## src/rtl/pipelined_adder_sub.sv

```systemverilog
// rtl/pipelined_adder_sub.sv - WIDTH-bit add/sub with the carry chain split into STAGES registered segments
// Valid/ready stream on both sides; one operation per cycle when not back-pressured.
module pipelined_adder_sub #(
  parameter int WIDTH  = 32,
  parameter int STAGES = 4
) (
  input  logic             clk,
  input  logic             rst_n,
  input  logic             in_valid,
  output logic             in_ready,
  input  logic [WIDTH-1:0] A,
  input  logic [WIDTH-1:0] B,
  input  logic             cin,
  input  logic             sub,
  output logic             out_valid,
  input  logic             out_ready,
  output logic [WIDTH-1:0] S,
  output logic             cout,
  output logic             ovf
);

  localparam int CHUNK = WIDTH / STAGES;
  localparam int LAST  = STAGES - 1;

  // Rank k holds an operation whose chunks below k are resolved into s_q and
  // whose carry into chunk k is c_q; the full operands travel with it.
  logic             v_q [STAGES];
  logic [WIDTH-1:0] a_q [STAGES];
  logic [WIDTH-1:0] b_q [STAGES];
  logic [WIDTH-1:0] s_q [STAGES];
  logic             c_q [STAGES];

  logic [CHUNK:0]   chunk_sum [STAGES];
  logic [WIDTH-1:0] s_d [STAGES];
  logic             c_d [STAGES];

  logic             out_valid_q;
  logic [WIDTH-1:0] s_out_q;
  logic             cout_q;
  logic             ovf_q;
  logic             ovf_d;
  logic             advance;

  assign advance  = out_ready || !out_valid_q;
  assign in_ready = advance;

  always_comb begin
    for (int k = 0; k < STAGES; k++) begin
      chunk_sum[k] = {1'b0, a_q[k][k*CHUNK +: CHUNK]}
                   + {1'b0, b_q[k][k*CHUNK +: CHUNK]}
                   + {{CHUNK{1'b0}}, c_q[k]};
      s_d[k] = s_q[k];
      s_d[k][k*CHUNK +: CHUNK] = chunk_sum[k][CHUNK-1:0];
      c_d[k] = chunk_sum[k][CHUNK];
    end
    ovf_d = (a_q[LAST][WIDTH-1] == b_q[LAST][WIDTH-1]) &&
            (s_d[LAST][WIDTH-1] != a_q[LAST][WIDTH-1]);
  end

  always_ff @(posedge clk) begin
    if (!rst_n) begin
      for (int k = 0; k < STAGES; k++) begin
        v_q[k] <= 1'b0;
        a_q[k] <= '0;
        b_q[k] <= '0;
        s_q[k] <= '0;
        c_q[k] <= 1'b0;
      end
      out_valid_q <= 1'b0;
      s_out_q     <= '0;
      cout_q      <= 1'b0;
      ovf_q       <= 1'b0;
    end else if (advance) begin
      v_q[0] <= in_valid;
      if (in_valid) begin
        a_q[0] <= A;
        b_q[0] <= sub ? ~B : B;
        s_q[0] <= '0;
        c_q[0] <= sub ? ~cin : cin;
      end
      // Bubbles shift their valid bit only, so data registers keep the last real op.
      for (int k = 1; k < STAGES; k++) begin
        v_q[k] <= v_q[k-1];
        if (v_q[k-1]) begin
          a_q[k] <= a_q[k-1];
          b_q[k] <= b_q[k-1];
          s_q[k] <= s_d[k-1];
          c_q[k] <= c_d[k-1];
        end
      end
      out_valid_q <= v_q[LAST];
      if (v_q[LAST]) begin
        s_out_q <= s_d[LAST];
        cout_q  <= c_d[LAST];
        ovf_q   <= ovf_d;
      end
    end
  end

  assign out_valid = out_valid_q;
  assign S         = s_out_q;
  assign cout      = cout_q;
  assign ovf       = ovf_q;

endmodule

```

## config.mk

```make
export PLATFORM = ihp-sg13g2
export DESIGN_NAME = pipelined_adder_sub
export DESIGN_NICKNAME = d
export VERILOG_FILES = /design/src/rtl/pipelined_adder_sub.sv
export SDC_FILE = /design/constraint.sdc
export NUM_CORES = 1
export LEC_CHECK = 0
export BUFFER_PORTS_ARGS = -buffer_cell sg13g2_buf_4
export CAP_MARGIN = 20
export CELL_PAD_IN_SITES_DETAIL_PLACEMENT = 1
export CELL_PAD_IN_SITES_GLOBAL_PLACEMENT = 2
export CORE_UTILIZATION = 43
export DETAILED_ROUTE_END_ITERATION = 8
export PLACE_DENSITY_LB_ADDON = 0.1
export SLEW_MARGIN = 15
export SYNTH_ARGS = -nofsm -noshare
export SYNTH_HDL_FRONTEND = slang
export SYNTH_SLANG_ARGS = --single-unit
```

## constraint.sdc

```tcl
create_clock -name clk -period 3.5 [get_ports clk]
set_input_delay 0.7 -clock clk [delete_from_list [all_inputs] [get_ports clk]]
set_output_delay 0.7 -clock clk [all_outputs]
set_load 0.02 [all_outputs]
```

After elaboration in Yosys (flattened, before gate mapping)
Memories as Yosys holds them, arrays and structs flattened. A register that Yosys moved wholly into a read port is not among the register bits.
Cells that the tools add are included.
- register bits: 35
- bits in writable memories: 392
- output and inout port bits: 36
- logic and storage cells: 88
- memories kept: 5
- add/subtract/negate cells: 8
- equality and inequality tests: 2
- multiplexer cells: 42
- bitwise gates (word level): 22
- reductions and logical operators: 5
- memory list (memory ; words ; width ; read ports ; clocked after Yosys merged registers in ; wr ports ; line ; RTL):
    a_q ; 4 ; 32 ; 4 ; 0 ; 4 ; 28 ; logic [WIDTH-1:0] a_q [STAGES];
    b_q ; 4 ; 32 ; 4 ; 0 ; 4 ; 29 ; logic [WIDTH-1:0] b_q [STAGES];
    s_q ; 4 ; 32 ; 4 ; 1 ; 4 ; 30 ; logic [WIDTH-1:0] s_q [STAGES];
    c_q ; 4 ; 1 ; 4 ; 0 ; 4 ; 31 ; logic c_q [STAGES];
    v_q ; 4 ; 1 ; 4 ; 0 ; 4 ; 27 ; logic v_q [STAGES];
- operators by type and width (operator ; number):
    32-bit two-way mux ; 13
    8-bit by 8-bit adder with 9-bit output ; 4
    9-bit by 1-bit adder with 9-bit output ; 4
    32-bit NOT ; 1
    1-bit two-way mux ; 29
    1-bit bitwise OR ; 20
    1-bit zero test ; 2
    2-bit AND reduction ; 1
    1-bit == test ; 1
    1-bit logical AND ; 1
    1-bit logical OR ; 1
    1-bit inequality test ; 1
    1-bit NOT ; 1

Longest topological paths before layout
Gate-level depths: netlist of the first run.
- depth in word-level cells: 6
- depth in mapped cells: 8

Worst setup path after synthesis of the first run
Ideal clock, no wire load.
- path type: input to output
- start point: input port out_ready
- end point: output port in_ready
- data arrival time: 0.937 ns
- data required time: 2.800 ns
- slack: 1.863 ns
- stages on the path: 2
- path buffers: 1
- cell sequence: nand2b_1 -> buf_2
- word-level cells in the longest chain between the ends: 1
- ends and longest elaborated chain (what ; line ; RTL):
    from (decl) ; 16 ; input logic out_ready,
    1-bit logical OR ; 44 ; assign advance = out_ready || !out_valid_q;
    to (decl) ; 10 ; output logic in_ready,
Every way passes these cells.

==> impl_metrics.yaml, run 1 <==
sta:
  max_freq_ghz: 0.486
  hold_violations: 0
  setup-violations-final: 0
  slew_headroom: 0.839
  grt_setup_unrepaired: "false"
  drv_fanout: 0
  finalMaxSlewViolations: 0
  worstMarginPinSlew_ns: 0.403
  fin_skew_ns: 0.00659
  worst_slack_ns: 1.44
  min_period_over_period: 0.588
  tns_ns: 0
  period_minus_slack_ns: 2.06
synthesis:
  synth_xor_area_frac: 0.0576
  synth_area_um2: 22200
  synth_comb_area_leader: "simple AND/OR/NAND/NOR gates"
  synth_cell_types: 34
  synthFlopType: "dfrbpq_1"
  synthCells: 1360
  synth-simple-area-share: 0.173
  syn_avg_cell_area_um2: 16.3
  ys_warn_count: 2
  synth_compound_area_frac: 0.129
  ys_seq_area_frac: 0.554
  synthMuxAreaShare: 0.00499
  synth-seq-cells: 251
routing:
  first_pass_iters: 6
  final_antenna_net_count: 0
  vias: 9367
  drc: 0
  via_per_inst: 5.30
  drt-total-wl_mm: 38.8
  wire_per_inst_um: 22.0
  drt_iter0_markers: 369
setup_path:
  path_max_fanout: 8
  r2r_start: "out_valid"
  cp_cell_sequence: "buf_4 -> nand2b_1 -> buf_1 -> and2_1 -> nand2_1 -> buf_1 -> buf_1 -> buf_1 -> nand3_1 -> o21ai_1"
  crit_path_frequent_cell: "buf_1"
  r2r_cells: 9
  reg2reg_to: "b_q[0][7]"
  path_buf_inv: 5
  slowest_stage: "buf_1"
  cp_data_arrival_time_ns: 2.21
  cp_slowest_stage_delay_ns: 0.20
  r2r_slack_ns: 1.74
  criticalPathCategory: "primary input to flip-flop"
  crit_required_ns: 3.66
  critPathTopFamily: "buffers and inverters"
  worstSetupStartpointType: "primary input"
  end_kind: "flip-flop"
global_route:
  grt_max_degree: 9
  grt_pass1_wl_mm: 63.8
  first_global_vias: 10500
  grt-ovfl-total: 0
  antenna_found_initial: 0
  grt_use_total: 0.0756
clocking:
  clk_pin_slew_worst_paths_ns: 0.03
  cts_buffers: 41
  cts_resized: 0
  cts_hold_buf: 0
  clkLatencyLatePin_ns: 0.29
  cts.sinks: 251
  cts_root_buf: "buf_8"
  h-tree-depth: 3
  clk_path_buf_depth: 3
  cts_tree: "built"
  cts_setup_buffers: 0
floorplanning:
  die_w_um: 262
  rows: 59
  die_h_um: 262
  tap_cells: 0
  initial_core_util: 0.439
  io_pins: 106
  core_um2: 50500
  die_area_um2: 68700
placed_design:
  routabilityCongestion: 0.492
  dp_slack_ns: 1.16
  placed_area_um2: 25500
  io_buffers: 105
  dp_cells: 1725
  dp_hpwl_mm: 30.5
finish:
  n_antenna_cell: 0
  fin_area_um2: 27200
  area_delta_synth_final_pct: 22.8
  fillers: 3369
  final_cell_mix: "dfrbpq_1, tiehi, o21ai_1"
  fin_cells: 1767
  layout-drive-gt1-share: 0.0866
  final-seq-area_um2: 12300
  fin_util: 0.539
  multi_input_comb_area_um2: 8070
  nets: 1838
outcome:
  status: "complete, no violations"
pwr:
  power_leakage_nw: 1440
  ir_worst_vdd_uv: 5980
  pwr_density_cell_nw_per_um2: 247
min_path:
  timing.hold.worst_endpoint: "s_q[1][5]"
  hold_class: "flip-flop to flip-flop"
  hold_depth: 2
  hp-start: "s_q[1][5]"
job:
  cap_viol_max_count: 0
[metal layers]
metal	vias to the layer above	global-route usage	wire (µm)
Metal5	-	0	0
Metal4	0	0	60
Metal3	16	0.130	18400
Metal2	4044	0.177	20300
Metal1	5307	-	-
[synth_stat cells, types with 5 or more instances]
master,instances,share of area
nor2_1,37,0.012
buf_1,99,0.032
o21ai_1,234,0.096
a221oi_1,11,0.0072
mux2_1,5,0.0041
dfrbpq_1,251,0.55
nand2b_1,8,0.0033
or3_1,9,0.0052
buf_2,17,0.0070
inv_1,162,0.040
a21oi_1,47,0.019
a21o_1,5,0.0029
a22oi_1,6,0.0029
nor4_1,10,0.0049
or2_1,15,0.0061
nor3_1,12,0.0049
nand3_1,227,0.093
xnor2_1,71,0.046
xor2_1,17,0.011
and2_1,18,0.0074
nand2_1,71,0.023
[worst reg2reg max path: cells and delay by family, from the launching register on]
family / cells / stage delay, ns
AO/OA/AOI/OAI: 1 / 0.06
buffers and inverters: 4 / 0.79
flip-flops: 1 / 0.18
AND/OR/NAND/NOR: 4 / 0.60
[through the flow]
step | total power, mW | hold slack (ns)
2_1_floorplan | 4.25 | 0.266
3_3_place_gp | 4.36 | 0.276
3_5_place_dp | 4.37 | 0.280
4_1_cts | 6.77 | 0.287
5_1_grt | 6.93 | 0.300
6_report | 6.73 | 0.282
[final cells by class]
| cell class | count | area share |
|---|---|---|
| clock buffers | 42 | 0.0627 |
| inverters | 162 | 0.0324 |
| multi-input cells | 827 | 0.296 |
| flip-flops and latches | 251 | 0.451 |
| tie cells | 251 | 0.0669 |
| repair buffers | 234 | 0.0903 |
[worst max-delay path by stage]
stage | startpoint | endpoint | depth (start not counted)
floorplan | out_ready | in_ready | 2
global placement | out_ready | a_q[0][10] | 10
detailed placement | out_ready | a_q[0][10] | 10
CTS | out_ready | a_q[0][10] | 10
global route | out_ready | a_q[0][10] | 10
finish | out_ready | b_q[0][7] | 10
[power by group]
group	internal [mW]	switching (mW)	total, mW
clock	1.56	0.837	2.39
sequential	4.00	0.0443	4.04
combinational	0.118	0.176	0.294
total	5.67	1.06	6.73
[sequential cells by signal, indices dropped and copies added, names as in the netlist]
register   cells
c_q            4
s_q           48
v_q            4
out_valid      1
a_q           80
cout           1
S             32
b_q           80
ovf            1
[cells by family after synthesis]
kind of cell / after synthesis
muxes: 6
DFF: 251
other: 1
buffers and inverters: 281
xor gates and xnor gates: 88
and+or+nand+nor: 429
AOI/OAI and AO/OA: 304
(Power assumes the default switching activity.)
==> run 2, diff against run 1 <==
--- a/config.mk
+++ b/config.mk
@@ -9,7 +9,7 @@
 export CAP_MARGIN = 20
 export CELL_PAD_IN_SITES_DETAIL_PLACEMENT = 1
 export CELL_PAD_IN_SITES_GLOBAL_PLACEMENT = 2
-export CORE_UTILIZATION = 43
+export CORE_UTILIZATION = 40
 export DETAILED_ROUTE_END_ITERATION = 8
 export PLACE_DENSITY_LB_ADDON = 0.1
 export SLEW_MARGIN = 15
==> constraint.sdc (replaced) <==
create_clock -name clk -period 2.05 [get_ports clk]
set_input_delay 0.41 -clock clk [delete_from_list [all_inputs] [get_ports clk]]
set_output_delay 0.41 -clock clk [all_outputs]
set_load 0.02 [all_outputs]
==> impl_metrics.yaml, run 2 (synthesis gave the netlist of run 1 again) <==
global_route:
  antenna_found_initial: 0
  grt_use_total: 0.0701
  first_global_vias: 10400
  grt_pass1_wl_mm: 63.0
  grt_max_degree: 9
  grt-ovfl-total: 0
routing:
  via_per_inst: 5.22
  wl_metal2_mm: 19.7
  drt-total-wl_mm: 38.5
  drt_iter0_markers: 317
  route.metal3.wl_mm: 18.6
  drc: 0
  wire_per_inst_um: 21.6
  first_pass_iters: 4
  final_antenna_net_count: 0
  vias: 9316
  route.metal4.wl_um: 145
floorplanning:
  rows: 61
  initial_core_util: 0.409
  core_um2: 54200
  tap_cells: 0
  die_h_um: 271
  io_pins: 106
  die_w_um: 271
  die_area_um2: 73200
clocking:
  cts_resized: 0
  clk_path_buf_depth: 3
  cts_tree: "built"
  cts.sinks: 251
  clk_pin_slew_worst_paths_ns: 0.02
  cts_buffers: 41
  h-tree-depth: 3
  cts_root_buf: "buf_8"
  clkLatencyLatePin_ns: 0.29
  cts_setup_buffers: 0
  cts_hold_buf: 0
setup_path:
  r2r_cells: 6
  r2r_slack_ns: 0.51
  r2r_start: "c_q[3]"
  cp_data_arrival_time_ns: 1.70
  end_kind: "flip-flop"
  worstSetupStartpointType: "flip-flop"
  reg2reg_to: "ovf"
  crit_required_ns: 2.22
  cp_cell_sequence: "a21oi_2 -> o21ai_1 -> nand2_2 -> a221oi_1 -> mux2_2 -> nor2_1"
  path_max_fanout: 4
  criticalPathCategory: "flip-flop to flip-flop"
  path_buf_inv: 0
  cp_slowest_stage_delay_ns: 0.39
  slowest_stage: "a221oi_1"
  critPathTopFamily: "compound AO/OA/AOI/OAI gates"
finish:
  fillers: 3668
  top_regs: "a_q: 80 flops, b_q: 80 flops, s_q: 48 flops"
  layout-drive-gt1-share: 0.0925
  nets: 1854
  n_antenna_cell: 0
  final_cell_mix: "dfrbpq_1, tiehi, o21ai_1"
  area_delta_synth_final_pct: 23.6
  fin_area_um2: 27400
sta:
  finalMaxSlewViolations: 0
  worstMarginPinSlew_ns: 0.411
  drv_fanout: 0
  tns_ns: 0
  hold_violations: 0
  slew_headroom: 0.836
  min_period_over_period: 0.749
  setup-violations-final: 0
  max_freq_ghz: 0.651
  fin_skew_ns: 0.00852
  period_minus_slack_ns: 1.54
  grt_setup_unrepaired: "false"
pwr:
  finalPower_mw: 11.5
  ir_worst_vdd_uv: 6610
  power_leakage_nw: 1660
  pwr_density_cell_nw_per_um2: 418
min_path:
  hold_depth: 2
  timing.hold.worst_endpoint: "a_q[0][26]"
  hold_class: "flip-flop to flip-flop"
  hp-start: "a_q[0][26]"
placed_design:
  placed_area_um2: 25700
  io_buffers: 105
  routabilityCongestion: 0.493
  dp_hpwl_mm: 30.4
job:
  cap_viol_max_count: 0
outcome:
  status: "complete, no violations"
run 2: cell count changes in the layout (fill, tap and decap cells not counted), sizes merged:
cell | previous run | this run
buf | 276 | 292
run 2: where the power goes:
group,switching [mW],internal (mW)
sequential,0.0732,6.82
combinational,0.304,0.210
clock,1.40,2.66
run 2: area by class of cell:
type	instances	area (µm²)	area share
Tie cell	251	1820	0.0664
Inverter	162	882	0.0322
Clock buffer	42	1710	0.0623
Multi-Input combinational cell	827	8070	0.294
Sequential cell	251	12300	0.448
Timing Repair Buffer	250	2640	0.0963
run 2: per-layer routing:
| layer | GRT usage | share of wire |
|---|---|---|
| Metal4 | 0.000410 | 0.0038 |
| Metal5 | 0 | 0 |
| Metal2 | 0.157 | 0.51 |
| Metal3 | 0.125 | 0.48 |
run 2: worst max path at each step:
stage,cells past startpoint,end,startpoint
floorplan,8,a_q[2][18],out_ready
global placement,8,a_q[1][19],out_ready
detailed placement,8,a_q[1][18],out_ready
CTS,6,ovf,b_q[3][24]
global route,6,ovf,c_q[3]
finish,6,ovf,c_q[3]
run 2: worst min-delay path, stage by stage, from the launching register on:
cell and delay [ns]:
dfrbpq_1 0.17, nand3_1 0.04, o21ai_1 0.04
run 2: metrics by stage:
stage                     std cells  utilization  worst slack [ns]  hold WS, ns
after floorplan                1610            -             0.723        0.266
after global placement         1741        0.474             0.318        0.277
after detailed placement       1741        0.474             0.262        0.282
after CTS                      1783        0.506             0.505        0.254
after global routing           1783        0.506             0.399        0.255
final                          1783        0.506             0.514        0.284
